$ cat config.mk
export PLATFORM = asap7
export DESIGN_NAME = matrix_scan
export DESIGN_NICKNAME = d
export VERILOG_FILES = /design/src/rtl/matrix_scan.sv
export SDC_FILE = /design/constraint.sdc
export NUM_CORES = 1
export LEC_CHECK = 0
export BUFFER_PORTS_ARGS = -buffer_cell BUFx4_ASAP7_75t_R
export CELL_PAD_IN_SITES_DETAIL_PLACEMENT = 1
export CELL_PAD_IN_SITES_GLOBAL_PLACEMENT = 1
export CORE_MARGIN = 0.5
export CORE_UTILIZATION = 40
export CORNER = WC
export CTS_CLUSTER_SIZE = 10
export DETAILED_ROUTE_END_ITERATION = 10
export GPL_TIMING_DRIVEN = 0
export PLACE_DENSITY = 0.78
export RECOVER_POWER = 50
export SKIP_LAST_GASP = 1
export SYNTH_ARGS = -nofsm -noshare
export SYNTH_HDL_FRONTEND = slang
export SYNTH_SLANG_ARGS = --single-unit
$ cat constraint.sdc
# times in ps, capacitances in fF
create_clock -name clk1khz -period 1330 [get_ports clk1khz]
set_input_delay 266 -clock clk1khz [delete_from_list [all_inputs] [get_ports clk1khz]]
set_output_delay 266 -clock clk1khz [all_outputs]
set_load 2 [all_outputs]
$ cat src/rtl/matrix_scan.sv
// Double-buffered 8x8 red/green LED matrix row scanner: one blank cycle between
// rows, DWELL display cycles per row, bank exchange only at frame start.
module matrix_scan #(
  parameter int DWELL = 1
) (
  input  logic       clk1khz,
  input  logic       rst,
  input  logic       off,
  input  logic       wr_en,
  input  logic [2:0] wr_row,
  input  logic [7:0] wr_r,
  input  logic [7:0] wr_g,
  input  logic       swap,
  output logic       swap_pending,
  output logic       swap_ack,
  output logic       frame_start,
  output logic [7:0] row,
  output logic [7:0] r,
  output logic [7:0] g
);

  typedef enum logic {BLANK, SHOW} state_e;

  localparam logic [3:0] DWELL_LAST = 4'(DWELL - 1);

  state_e      state_q, state_d;
  logic [2:0]  scan_row_q, scan_row_d;
  logic [3:0]  dwell_q, dwell_d;
  logic        hold_q, hold_d;
  logic        front_sel_q, front_sel_d;
  logic        pending_q, pending_d;
  logic        boundary;
  logic [15:0] front_row;
  logic [15:0] bank_q [2][8];

  logic       swap_ack_q, frame_start_q;
  logic [7:0] row_q, r_q, g_q;

  // hold_q marks the parked state after reset or blanking; leaving it lands on
  // the row-0 blank cycle so frame_start/exchange happen on the release cycle.
  always_comb begin
    state_d    = state_q;
    scan_row_d = scan_row_q;
    dwell_d    = dwell_q;
    hold_d     = hold_q;
    if (off) begin
      state_d    = BLANK;
      scan_row_d = 3'd0;
      dwell_d    = 4'd0;
      hold_d     = 1'b1;
    end else if (hold_q) begin
      state_d    = BLANK;
      scan_row_d = 3'd0;
      dwell_d    = 4'd0;
      hold_d     = 1'b0;
    end else if (state_q == BLANK) begin
      state_d = SHOW;
      dwell_d = 4'd0;
    end else if (dwell_q == DWELL_LAST) begin
      state_d    = BLANK;
      scan_row_d = scan_row_q + 3'd1;
      dwell_d    = 4'd0;
    end else begin
      dwell_d = dwell_q + 4'd1;
    end

    boundary    = !off && (state_d == BLANK) && (scan_row_d == 3'd0);
    front_sel_d = front_sel_q;
    pending_d   = pending_q | swap;
    if (boundary && pending_q) begin
      front_sel_d = ~front_sel_q;
      pending_d   = 1'b0;
    end

    // Front bank is never written and only changes on a blank cycle, so the
    // pre-edge contents are exactly what the upcoming SHOW cycle must display.
    front_row = bank_q[front_sel_q][scan_row_d];
  end

  always_ff @(posedge clk1khz) begin
    if (rst) begin
      state_q       <= BLANK;
      scan_row_q    <= 3'd0;
      dwell_q       <= 4'd0;
      hold_q        <= 1'b1;
      front_sel_q   <= 1'b0;
      pending_q     <= 1'b0;
      swap_ack_q    <= 1'b0;
      frame_start_q <= 1'b0;
      row_q         <= 8'hFF;
      r_q           <= 8'h00;
      g_q           <= 8'h00;
      // NOTE: the frame store is cleared on reset on purpose -- it is only
      // 2x8x16 flops and a reset must never display stale picture data.
      for (int b = 0; b < 2; b++) begin
        for (int i = 0; i < 8; i++) begin
          bank_q[b][i] <= 16'h0000;
        end
      end
    end else begin
      state_q     <= state_d;
      scan_row_q  <= scan_row_d;
      dwell_q     <= dwell_d;
      hold_q      <= hold_d;
      front_sel_q <= front_sel_d;
      pending_q   <= pending_d;
      if (wr_en) begin
        bank_q[~front_sel_q][wr_row] <= {wr_r, wr_g};
      end
      swap_ack_q    <= boundary && pending_q;
      frame_start_q <= boundary;
      if (state_d == SHOW) begin
        row_q <= ~(8'h01 << scan_row_d);
        r_q   <= front_row[15:8];
        g_q   <= front_row[7:0];
      end else begin
        row_q <= 8'hFF;
        r_q   <= 8'h00;
        g_q   <= 8'h00;
      end
    end
  end

  assign swap_pending = pending_q;
  assign swap_ack     = swap_ack_q;
  assign frame_start  = frame_start_q;
  assign row          = row_q;
  assign r            = r_q;
  assign g            = g_q;

endmodule
; ---- Word-level counts from Yosys, hierarchy flattened
; Memories as Yosys holds them, arrays and structs flattened. A register that Yosys moved wholly into a read port is not among the register bits.
; Cells that the tools add are included.
[op_classes]
add_sub_neg = 2
n_reduce_logical = 11
n_lt_le_gt_ge = 3
muxes = 24
shift = 1
mul = 0
n_div = 0
bitwise_logic = 7
n_eq_ne = 0
[ops]
columns = cell, n
row1 = 128-bit 2-to-1 mux, 3
row2 = 128-bit OR reduction, 1
row3 = 16-bit binary-select mux with 3-bit select, 1
row4 = 16-bit demux with 3-bit select, 1
row5 = 16-bit 2-to-1 mux, 3
row6 = 1-bit 2-to-1 mux, 12
row7 = 3-bit 2-to-1 mux, 4
row8 = 4-bit >= comparator (second input constant), 2
row9 = 3-bit NOT with 4-bit output, 2
row10 = 8-bit NOT, 1
row11 = 1-bit by 3-bit left shift with 8-bit output (first input constant), 1
row12 = 5-bit OR reduction, 1
row13 = 4-bit by 1-bit adder with 4-bit output (second input constant), 1
row14 = 1-bit logical AND, 4
row15 = 4-bit zero test, 1
row16 = 4-bit by 1-bit < comparator with 1-bit output (second input constant), 1
row17 = 2-bit OR reduction, 2
row18 = 3-bit by 1-bit adder with 3-bit output (second input constant), 1
row19 = 3-bit zero test, 1
row20 = 1-bit NOT, 3
row21 = 1-bit zero test, 1
row22 = 1-bit OR, 1
[word_totals]
wordCells = 60
n_memories = 1
ff_bits = 37
latchBits = 0
in_bits = 24
mem_bits_rw = 256
rom_bits = 0
out_inout_bits = 27
[memory_table]
columns = name, words, width, read_ports, rd_ports_with_merged_regs, write_ports, line
row1 = bank_q, 2, 128, 1, 1, 2, 34  ; logic [15:0] bank_q [2][8];

; ---- Logic depth before layout (Yosys ltp)
; Gate-level depths: netlist of the first run.
[depth]
word_depth = 11
mapped_depth = 8
mapped_depth_nobuf = 6

; ---- Least setup slack after synthesis of the first run
; OpenSTA, ideal clock, no wires.
[synth_timing]
path_type = input to register
start = input port rst
end = memory bank_q[0][104] (netlist bit)
arrival_time_ps = 565.7
stages = 8
t_required_ps = 1300.2
n_path_buf = 3
setup_time_ps = 29.8
setup_slack_ps = 734.6
path_cell_list = BUFx3 INVx2 AND2x2 BUFx3 AND3x1 BUFx2 OR3x1 OAI21x1
[synth_lines]
columns = element, line
row1 = "start, declared", 7  ; input logic rst,
row2 = "end, declared", 34

==> results of run 1 <==
## cell families after synthesis
group	Yosys count	share of synthesized area
DFF	294	0.438
and+or+nand+nor	490	0.221
buffers and inverters	196	0.0637
AOI/OAI and AO/OA	477	0.272
xor gates and xnor gates	6	0.00499
## metal layers
metal | GRT usage | vias up | wire [um]
M5 | 0.0265 | 2 | 153
M3 | 0.258 | 995 | 2760
M2 | 0.310 | 8311 | 2190
M1 | - | 5202 | -
M7 | 0 | - | 0
M6 | 0 | 0 | 4
M4 | 0.0342 | 138 | 675
## final cells by class
class / instances / area share
Multi-Input combinational cell: 973 / 0.450
Sequential cell: 294 / 0.396
Clock buffer: 37 / 0.0514
Buffer: 119 / 0.0418
Timing Repair Buffer: 48 / 0.0226
Tap cell: 162 / 0.0218
Inverter: 77 / 0.0156
Clock inverter: 1 / 0.000471
## synthesized netlist by cell type
library cell	n	area share
AO32x1	4	0.0024
XOR2x2	3	0.0025
OR2x2	93	0.042
OA21x2	2	0.0010
XNOR2x1	1	0.00089
OAI21x1	237	0.14
NOR2x1	116	0.052
AND5x1	1	0.00060
XNOR2x2	2	0.0016
INVx1	75	0.017
AND3x2	1	0.00052
BUFx3	7	0.0031
OR5x2	2	0.0013
OR5x1	6	0.0036
AND4x1	1	0.00052
OR4x2	1	0.00060
AO22x2	13	0.0097
BUFx2	107	0.040
BUFx4f	2	0.0012
NAND3x1	1	0.00082
AO221x1	2	0.0015
AO222x2	29	0.026
OR3x1	149	0.067
AO21x1	155	0.069
NOR2x2	1	0.00074
BUFx6f	3	0.0022
INVx2	2	0.00060
OA211x2	34	0.020
AND2x2	21	0.0094
NAND2x1	63	0.028
AND3x1	34	0.015
AO221x2	1	0.00082
DFFHQNx1	294	0.44
## worst reg2reg max path, stage by stage, from the launching register on
cell and delay [ps]:
DFFHQNx1 103, AND3x1 52, AND3x2 57, XNOR2x1 44, NOR2x1 60, BUFx6f 56, AO222x2 72, AO22x1 48
## layout by cell type (no fill, tap or decap), types with 3 or more instances in the layout
cell      count
DFFHQNx1    294
OAI21x1     237
AO21x1      155
OR3x1       149
NOR2x1      117
BUFx2       109
OR2x2        93
INVx1        76
NAND2x1      63
BUFx4        48
OA211x2      34
AND3x1       34
BUFx16f      32
AO222x2      29
AND2x2       21
AO22x2       10
OR5x1         6
BUFx3         5
BUFx8         5
AO32x1        4
AO22x1        3
XOR2x2        3
BUFx6f        3
## where the power goes
group          switching [W]  internal [W]  leakage, nW  total [W]
combinational      0.0000243     0.0000125         2140  0.0000389
sequential        0.00000367      0.000216          766   0.000220
clock              0.0000823      0.000138          245   0.000220
## through the flow
step	total power, W	setup slack (ps)	hold WS [ps]	cells	util
finish	0.000479	699	94.2	1711	0.449
floorplan	0.000253	735	89.8	1463	-
detailed placement	0.000263	650	93.0	1673	0.426
global placement	0.000263	653	92.1	1673	0.426
CTS	0.000480	775	94.1	1711	0.450
global route	0.000489	706	97.4	1711	0.449
## worst max-delay path by stage
stage	start	to	depth (start not counted)
2_1_floorplan	rst	bank_q[0][104]	8
4_1_cts	rst	bank_q[0][29]	7
6_report	rst	bank_q[0][54]	7
5_1_grt	rst	bank_q[0][71]	7
3_5_place_dp	rst	bank_q[0][14]	7
3_3_place_gp	rst	bank_q[0][13]	7
## sequential cells by signal (all words and copies together), names as in the netlist, named ones only
signal and cells:
bank_q 256, g 8, r 8, row 8
dwell_q 4, scan_row_q 3, frame_start 1, front_sel_q 1
hold_q 1, state_q 1, swap_ack 1, swap_pending 1
==> flow_summary.ini, run 1 <==
[outcome]
outcome = finished, final reports clean

[timing]
finClkSkew_ps = 12.4
finalHoldViolations = 0
setup_tns_ps = 0
min_period_ps = 631
finalMaxSlewViolations = 0
rsz0062_at_grt = false
fin_crit_sh = 0.474
worst_pin_slew_ps = 281
relSlewSlack = 0.121
finalSetupViolations = 0
max_freq_mhz = 1590

[worst_setup_path]
cp_top_family = buffers and inverters
reg2reg_slack_ps = 820
cp_num_buf_inv = 4
cp_common_cell = BUFx2
reg2reg_from = dwell_q[1]
crit_fanout = 10
r2r_end = g[1]
critical-path-max-stage-delay_ps = 97
crit_required_ps = 1420
cp_cell_sequence = BUFx2 -> INVx1 -> AND2x2 -> BUFx2 -> BUFx3 -> NAND2x1 -> OAI21x1
crit_path_end_kind = flip-flop
start_kind = input port
rr_worst_depth = 7
slowest_stage = NAND2x1
critical_path_class = in -> reg
worstPathArrival_ps = 720

[clock_tree]
clk_latency_ps = 129
htree_num_levels = 2
cts_tree = built
cts_setup_buffers = 0
clock_path_buffers = 3
cts_resized = 0
path_clk_slew_ps = 15
clkSinkCount = 294
root_buffer = BUFx8
cts_buffers = 35
cts_hold_buf = 0

[min_path]
hp-class = reg -> reg
whs_path_depth = 2
hold_start = bank_q[1][118]
holdPathEnd = bank_q[1][118]

[drt]
ant_nets = 0
routedWlPerCell_um = 3.38
vias = 14600
via_per_inst = 8.56
route.detailed.drc = 0
drt_wl_total_um = 5780
first_pass_iters = 4
drt-initial-drc-count = 340

[synthesis]
syn_area_um2 = 196
ys_ff_latch = 294
syn_nets = 1487
yosysSeqAreaShare = 0.438
ys_warn_count = 1
syn-instance-count = 1463
ys_types = 33
synth.avg_cell_area_um2 = 0.134

[final_layout]
nets = 1572
final_layout_size_suffix_gt1_frac = 0.261
areaGrowthSynthToFinish_pct = 10.6
regArea_um2 = 85.7
multi_input_area_um2 = 97.5
final_area_um2 = 217
fillers = 2908
diodes = 0

[floorplanning]
rows = 81
initial_core_util = 0.406
die_area_um2 = 535
die_h_um = 23.1
io-pin-count = 51
die_x_um = 23.1
core_um2 = 482

[place]
dpl-instance-area_um2 = 205
hpwl_um = 4070
place_congestion = 0.640
io_buffers = 48

[flow_run]
drv_cap = 0

[global_route]
grt_use_total = 0.129
grt_pass1_vias = 12900
grt_pass1_wl_um = 8190
globalRoute.totalOverflow = 0
grt_max_degree = 11

[power]
leakage_nw = 3150
powerDensity_mw_per_mm2 = 2210
peakVddDrop_mv = 1.43
(Power assumes the default switching activity.)
==> inputs of run 2 (changes only) <==
--- a/config.mk
+++ b/config.mk
@@ -14,7 +14,7 @@
 export CTS_CLUSTER_SIZE = 10
 export DETAILED_ROUTE_END_ITERATION = 10
 export GPL_TIMING_DRIVEN = 0
-export PLACE_DENSITY = 0.78
+export PLACE_DENSITY = 0.8
 export RECOVER_POWER = 50
 export SKIP_LAST_GASP = 1
 export SYNTH_ARGS = -nofsm -noshare
==> constraint.sdc (replaced) <==
# times in ps, capacitances in fF
create_clock -name clk1khz -period 530 [get_ports clk1khz]
set_input_delay 106 -clock clk1khz [delete_from_list [all_inputs] [get_ports clk1khz]]
set_output_delay 106 -clock clk1khz [all_outputs]
set_load 2 [all_outputs]
==> run 2 against run 1 <==
Sequential cell count stayed put. Sequential power grew to 2.5 times the previous value. Clock power grew to 2.5 times the previous value. Register-to-register slack worse by 800 ps. Critical path depth stayed put. Global-route usage is 0.12 points lower. Critical path type is now reg -> reg.
==> flow_summary.ini, run 2 (synthesis gave the netlist of run 1 again) <==
[clock_tree]
htree_num_levels = 2
path_clk_slew_ps = 16
clk_latency_ps = 128
cts_setup_buffers = 0
cts_hold_buf = 0
root_buffer = BUFx8
cts_tree = built
clkSinkCount = 294
cts_buffers = 35
clock_path_buffers = 3
cts_resized = 0

[min_path]
whs_path_depth = 3
hp-class = in -> reg

[drt]
routedWlPerCell_um = 3.33
drt-initial-drc-count = 393
first_pass_iters = 4
drt_wl_total_um = 5700
route.detailed.drc = 0
ant_nets = 0
wl_m2_um = 2040
wl_m3_um = 2720
wl_m4_um = 746
via_per_inst = 8.48
vias = 14500

[final_layout]
mostFrequentLayoutCells = DFFHQNx1 (294), OAI21x1 (237), AO21x1 (155)
fillers = 2907
final_common_cell = DFFHQNx1
diodes = 0
areaGrowthSynthToFinish_pct = 10.6
finalNonFillerCells = 1711
regArea_um2 = 85.7
final_layout_size_suffix_gt1_frac = 0.263
nets = 1572
top_register = bank_q
final_core_util = 0.449
largest_reg_flops = 256
multi_input_area_um2 = 97.6

[place]
dp.cells = 1673
place_congestion = 0.630
hpwl_um = 4050
dp_slack_ps = 6.99
io_buffers = 48

[floorplanning]
rows = 81
core_um2 = 482
initial_core_util = 0.406
die_x_um = 23.1
die_area_um2 = 535
die_h_um = 23.1
io-pin-count = 51

[outcome]
outcome = finished, final reports clean

[worst_setup_path]
cp_cell_sequence = AND3x1 -> AND3x1 -> AND2x2 -> AO221x2 -> BUFx3 -> AO32x1 -> AO221x1
crit_path_end_kind = flip-flop
critical-path-max-stage-delay_ps = 104
crit_fanout = 10
cp_common_cell = AND3x1
slowest_stage = DFFHQNx1
crit_required_ps = 627
cp.depth = 7
cp_num_buf_inv = 1
rr_worst_depth = 7
critical_path_class = reg -> reg
start_kind = flip-flop
cp_top_family = compound AO/OA/AOI/OAI gates
worstPathArrival_ps = 609

[power]
powerDensity_mw_per_mm2 = 5530
intPower_w = 0.000918
leakage_nw = 3150
p_comb_frac = 0.078
p_sw_frac = 0.231
power_frac_seq = 0.460
p_switching_w = 0.000277
pwr-share-clk = 0.462
power_w = 0.00120
peakVddDrop_mv = 4.02

[timing]
setup_tns_ps = 0
fin_crit_sh = 0.966
finalMaxSlewViolations = 0
timing.final.ws_setup_ps = 17.9
max_freq_mhz = 1950
finalHoldViolations = 0
relSlewSlack = 0.143
worst_pin_slew_ps = 274
finalSetupViolations = 0
min_period_ps = 512
finClkSkew_ps = 11.9
rsz0062_at_grt = false

[global_route]
globalRoute.totalOverflow = 0
grt_use_total = 0.128
grt_max_degree = 11
grt_pass1_wl_um = 8150
grt_pass1_vias = 13100

[flow_run]
drv_cap = 0
-- run 2: per-layer routing --
layer  track usage  share of wire
M2           0.299           0.36
M3           0.255           0.48
M4          0.0372           0.13
M5          0.0337          0.034
M6               0              0
M7               0              0
-- run 2: through the flow --
step / area [um^2] / hold slack (ps)
finish: 217 / 54.3
global route: 217 / 46.9
CTS: 217 / 48.6
detailed placement: 205 / 92.7
global placement: 205 / 92.0
floorplan: 196 / 89.8
-- run 2: power by group through the flow --
stage | registers [W] | logic (W) | clock network, W
floorplan | 0.000562 | 0.0000691 | 0
global placement | 0.000563 | 0.0000919 | 0
detailed placement | 0.000563 | 0.0000926 | 0
CTS | 0.000551 | 0.0000930 | 0.000553
global route | 0.000551 | 0.0000970 | 0.000572
finish | 0.000551 | 0.0000939 | 0.000554
-- run 2: worst min-delay path: stages --
cell and delay, ps:
BUFx4 29, OR3x1 40, NOR2x1 22
-- run 2: cell type report --
type / instances / share of cell area
Timing Repair Buffer: 48 / 0.0226
Buffer: 119 / 0.0417
Clock inverter: 1 / 0.000471
Multi-Input combinational cell: 973 / 0.450
Clock buffer: 37 / 0.0514
Tap cell: 162 / 0.0218
Inverter: 77 / 0.0156
Sequential cell: 294 / 0.396
-- run 2: worst paths after layout --
check	startpoint	slack (ps)	endpoint
hold / removal	off	54	swap_ack
setup / recovery	dwell_q[1]	18	r[7]
setup reg to reg	dwell_q[1]	18	r[7]
hold reg to reg	bank_q[1][121]	94	bank_q[1][121]
==> inputs of run 3 (changes only) <==
--- a/config.mk
+++ b/config.mk
@@ -8,7 +8,7 @@
 export BUFFER_PORTS_ARGS = -buffer_cell BUFx4_ASAP7_75t_R
 export CELL_PAD_IN_SITES_DETAIL_PLACEMENT = 1
 export CELL_PAD_IN_SITES_GLOBAL_PLACEMENT = 1
-export CORE_MARGIN = 0.5
+export CORE_MARGIN = 1
 export CORE_UTILIZATION = 40
 export CORNER = WC
 export CTS_CLUSTER_SIZE = 10
==> run 3 against run 2 <==
Via count shrank 0.50%. Sequential cell count did not move. Final area unchanged. Power fell by 0.24%. Die area is 8.8% higher. Sequential share of layout area is the same. Hold slack got worse by 2.9 ps. Critical path depth did not move. Utilization down 0.11 points. Register-to-register slack improved by 11 ps. Critical endpoint unchanged. Largest power group is now registers.
==> flow_summary.ini, run 3 (synthesis gave the netlist of run 1 again) <==
[outcome]
outcome = finished, final reports clean

[timing]
fin_crit_sh = 0.945
finalHoldViolations = 0
worst_pin_slew_ps = 286
finalSetupViolations = 0
finalMaxSlewViolations = 0
max_freq_mhz = 2000
finClkSkew_ps = 12.5
min_period_ps = 501
whs_ps = 51.4
timing.final.ws_setup_ps = 29.3
relSlewSlack = 0.107
setup_tns_ps = 0
rsz0062_at_grt = false

[final_layout]
finalNonFillerCells = 1711
final_layout_size_suffix_gt1_frac = 0.263
mostFrequentLayoutCells = DFFHQNx1 (294), OAI21x1 (237), AO21x1 (155)
final_common_cell = DFFHQNx1
diodes = 0
areaGrowthSynthToFinish_pct = 10.6
final_area_um2 = 217
nets = 1572
fillers = 2908
largest_reg_flops = 256
top_register = bank_q

[floorplanning]
die_area_um2 = 582
io-pin-count = 51
rows = 81
die_h_um = 24.1
core_um2 = 483
die_x_um = 24.1
initial_core_util = 0.405

[power]
powerDensity_mw_per_mm2 = 5520
leakage_nw = 3150
peakVddDrop_mv = 4.03

[worst_setup_path]
worstPathArrival_ps = 599
crit_path_end_kind = flip-flop
crit_fanout = 10
crit_required_ps = 628
start_kind = flip-flop
rr_worst_depth = 7
critical_path_class = reg -> reg

[clock_tree]
cts_tree = built
clk_latency_ps = 127
htree_num_levels = 2
clkSinkCount = 294
cts_setup_buffers = 0
root_buffer = BUFx8
clock_path_buffers = 3
cts_buffers = 35
path_clk_slew_ps = 16
cts_hold_buf = 0
cts_resized = 0

[global_route]
globalRoute.totalOverflow = 0
grt_use_total = 0.117
grt_max_degree = 11
grt_pass1_wl_um = 8210
grt_pass1_vias = 13300

[min_path]
whs_path_depth = 3
hp-class = in -> reg

[drt]
ant_nets = 0
route.detailed.drc = 0
drt-initial-drc-count = 311
drt_wl_total_um = 5750
first_pass_iters = 4
routedWlPerCell_um = 3.36
vias = 14400
via_per_inst = 8.43

[place]
io_buffers = 48
dpl-instance-area_um2 = 205
dp_slack_ps = 4.99
dp.cells = 1673
place_congestion = 0.635
hpwl_um = 4090

[flow_run]
drv_cap = 0
==> run 3: cell counts in the layout (fill, tap and decap cells not counted) <==
Identical to the previous run, type by type.
==> run 3: through the flow <==
step / total power (W) / utilization
after global routing: 0.00122 / 0.448
after CTS: 0.00120 / 0.449
after floorplan: 0.000631 / -
after detailed placement: 0.000656 / 0.425
after global placement: 0.000655 / 0.425
final: 0.00120 / 0.448
==> run 3: cell type report <==
type	count	area, um^2	share of cell area
Multi-Input combinational cell	973	97.6	0.450
Sequential cell	294	85.7	0.396
Clock buffer	37	11.1	0.0514
Buffer	119	9.04	0.0417
Timing Repair Buffer	48	4.90	0.0226
Tap cell	162	4.72	0.0218
Inverter	77	3.38	0.0156
Clock inverter	1	0.102	0.000471
==> run 3: layer usage <==
metal	track usage	vias up	wire length, um
M7	0	-	0
M6	0	0	0
M5	0.0333	0	208
M4	0.0270	135	732
M3	0.235	1038	2740
M2	0.277	8057	2070
M1	-	5201	-
==> run 3: worst paths after layout <==
check            startpoint        endpoint  slack [ps]
min reg2reg  bank_q[1][126]  bank_q[1][126]          93
max reg2reg      dwell_q[1]            r[7]          29
max              dwell_q[1]            r[7]          29
min                     off        swap_ack          51
==> run 3: critical path, stage by stage (launching register included) <==
cell,delay [ps]
DFFHQNx1,103
AND3x1,51
AND3x1,62
AND2x2,46
AO221x2,62
BUFx3,53
AO32x1,51
AO221x1,44
==> run 3: power breakdown <==
part           internal, W  leakage (nW)  switching [W]
clock network     0.000346           245       0.000204
logic            0.0000312          2140      0.0000607
registers         0.000541           766     0.00000928
total             0.000918          3150       0.000274
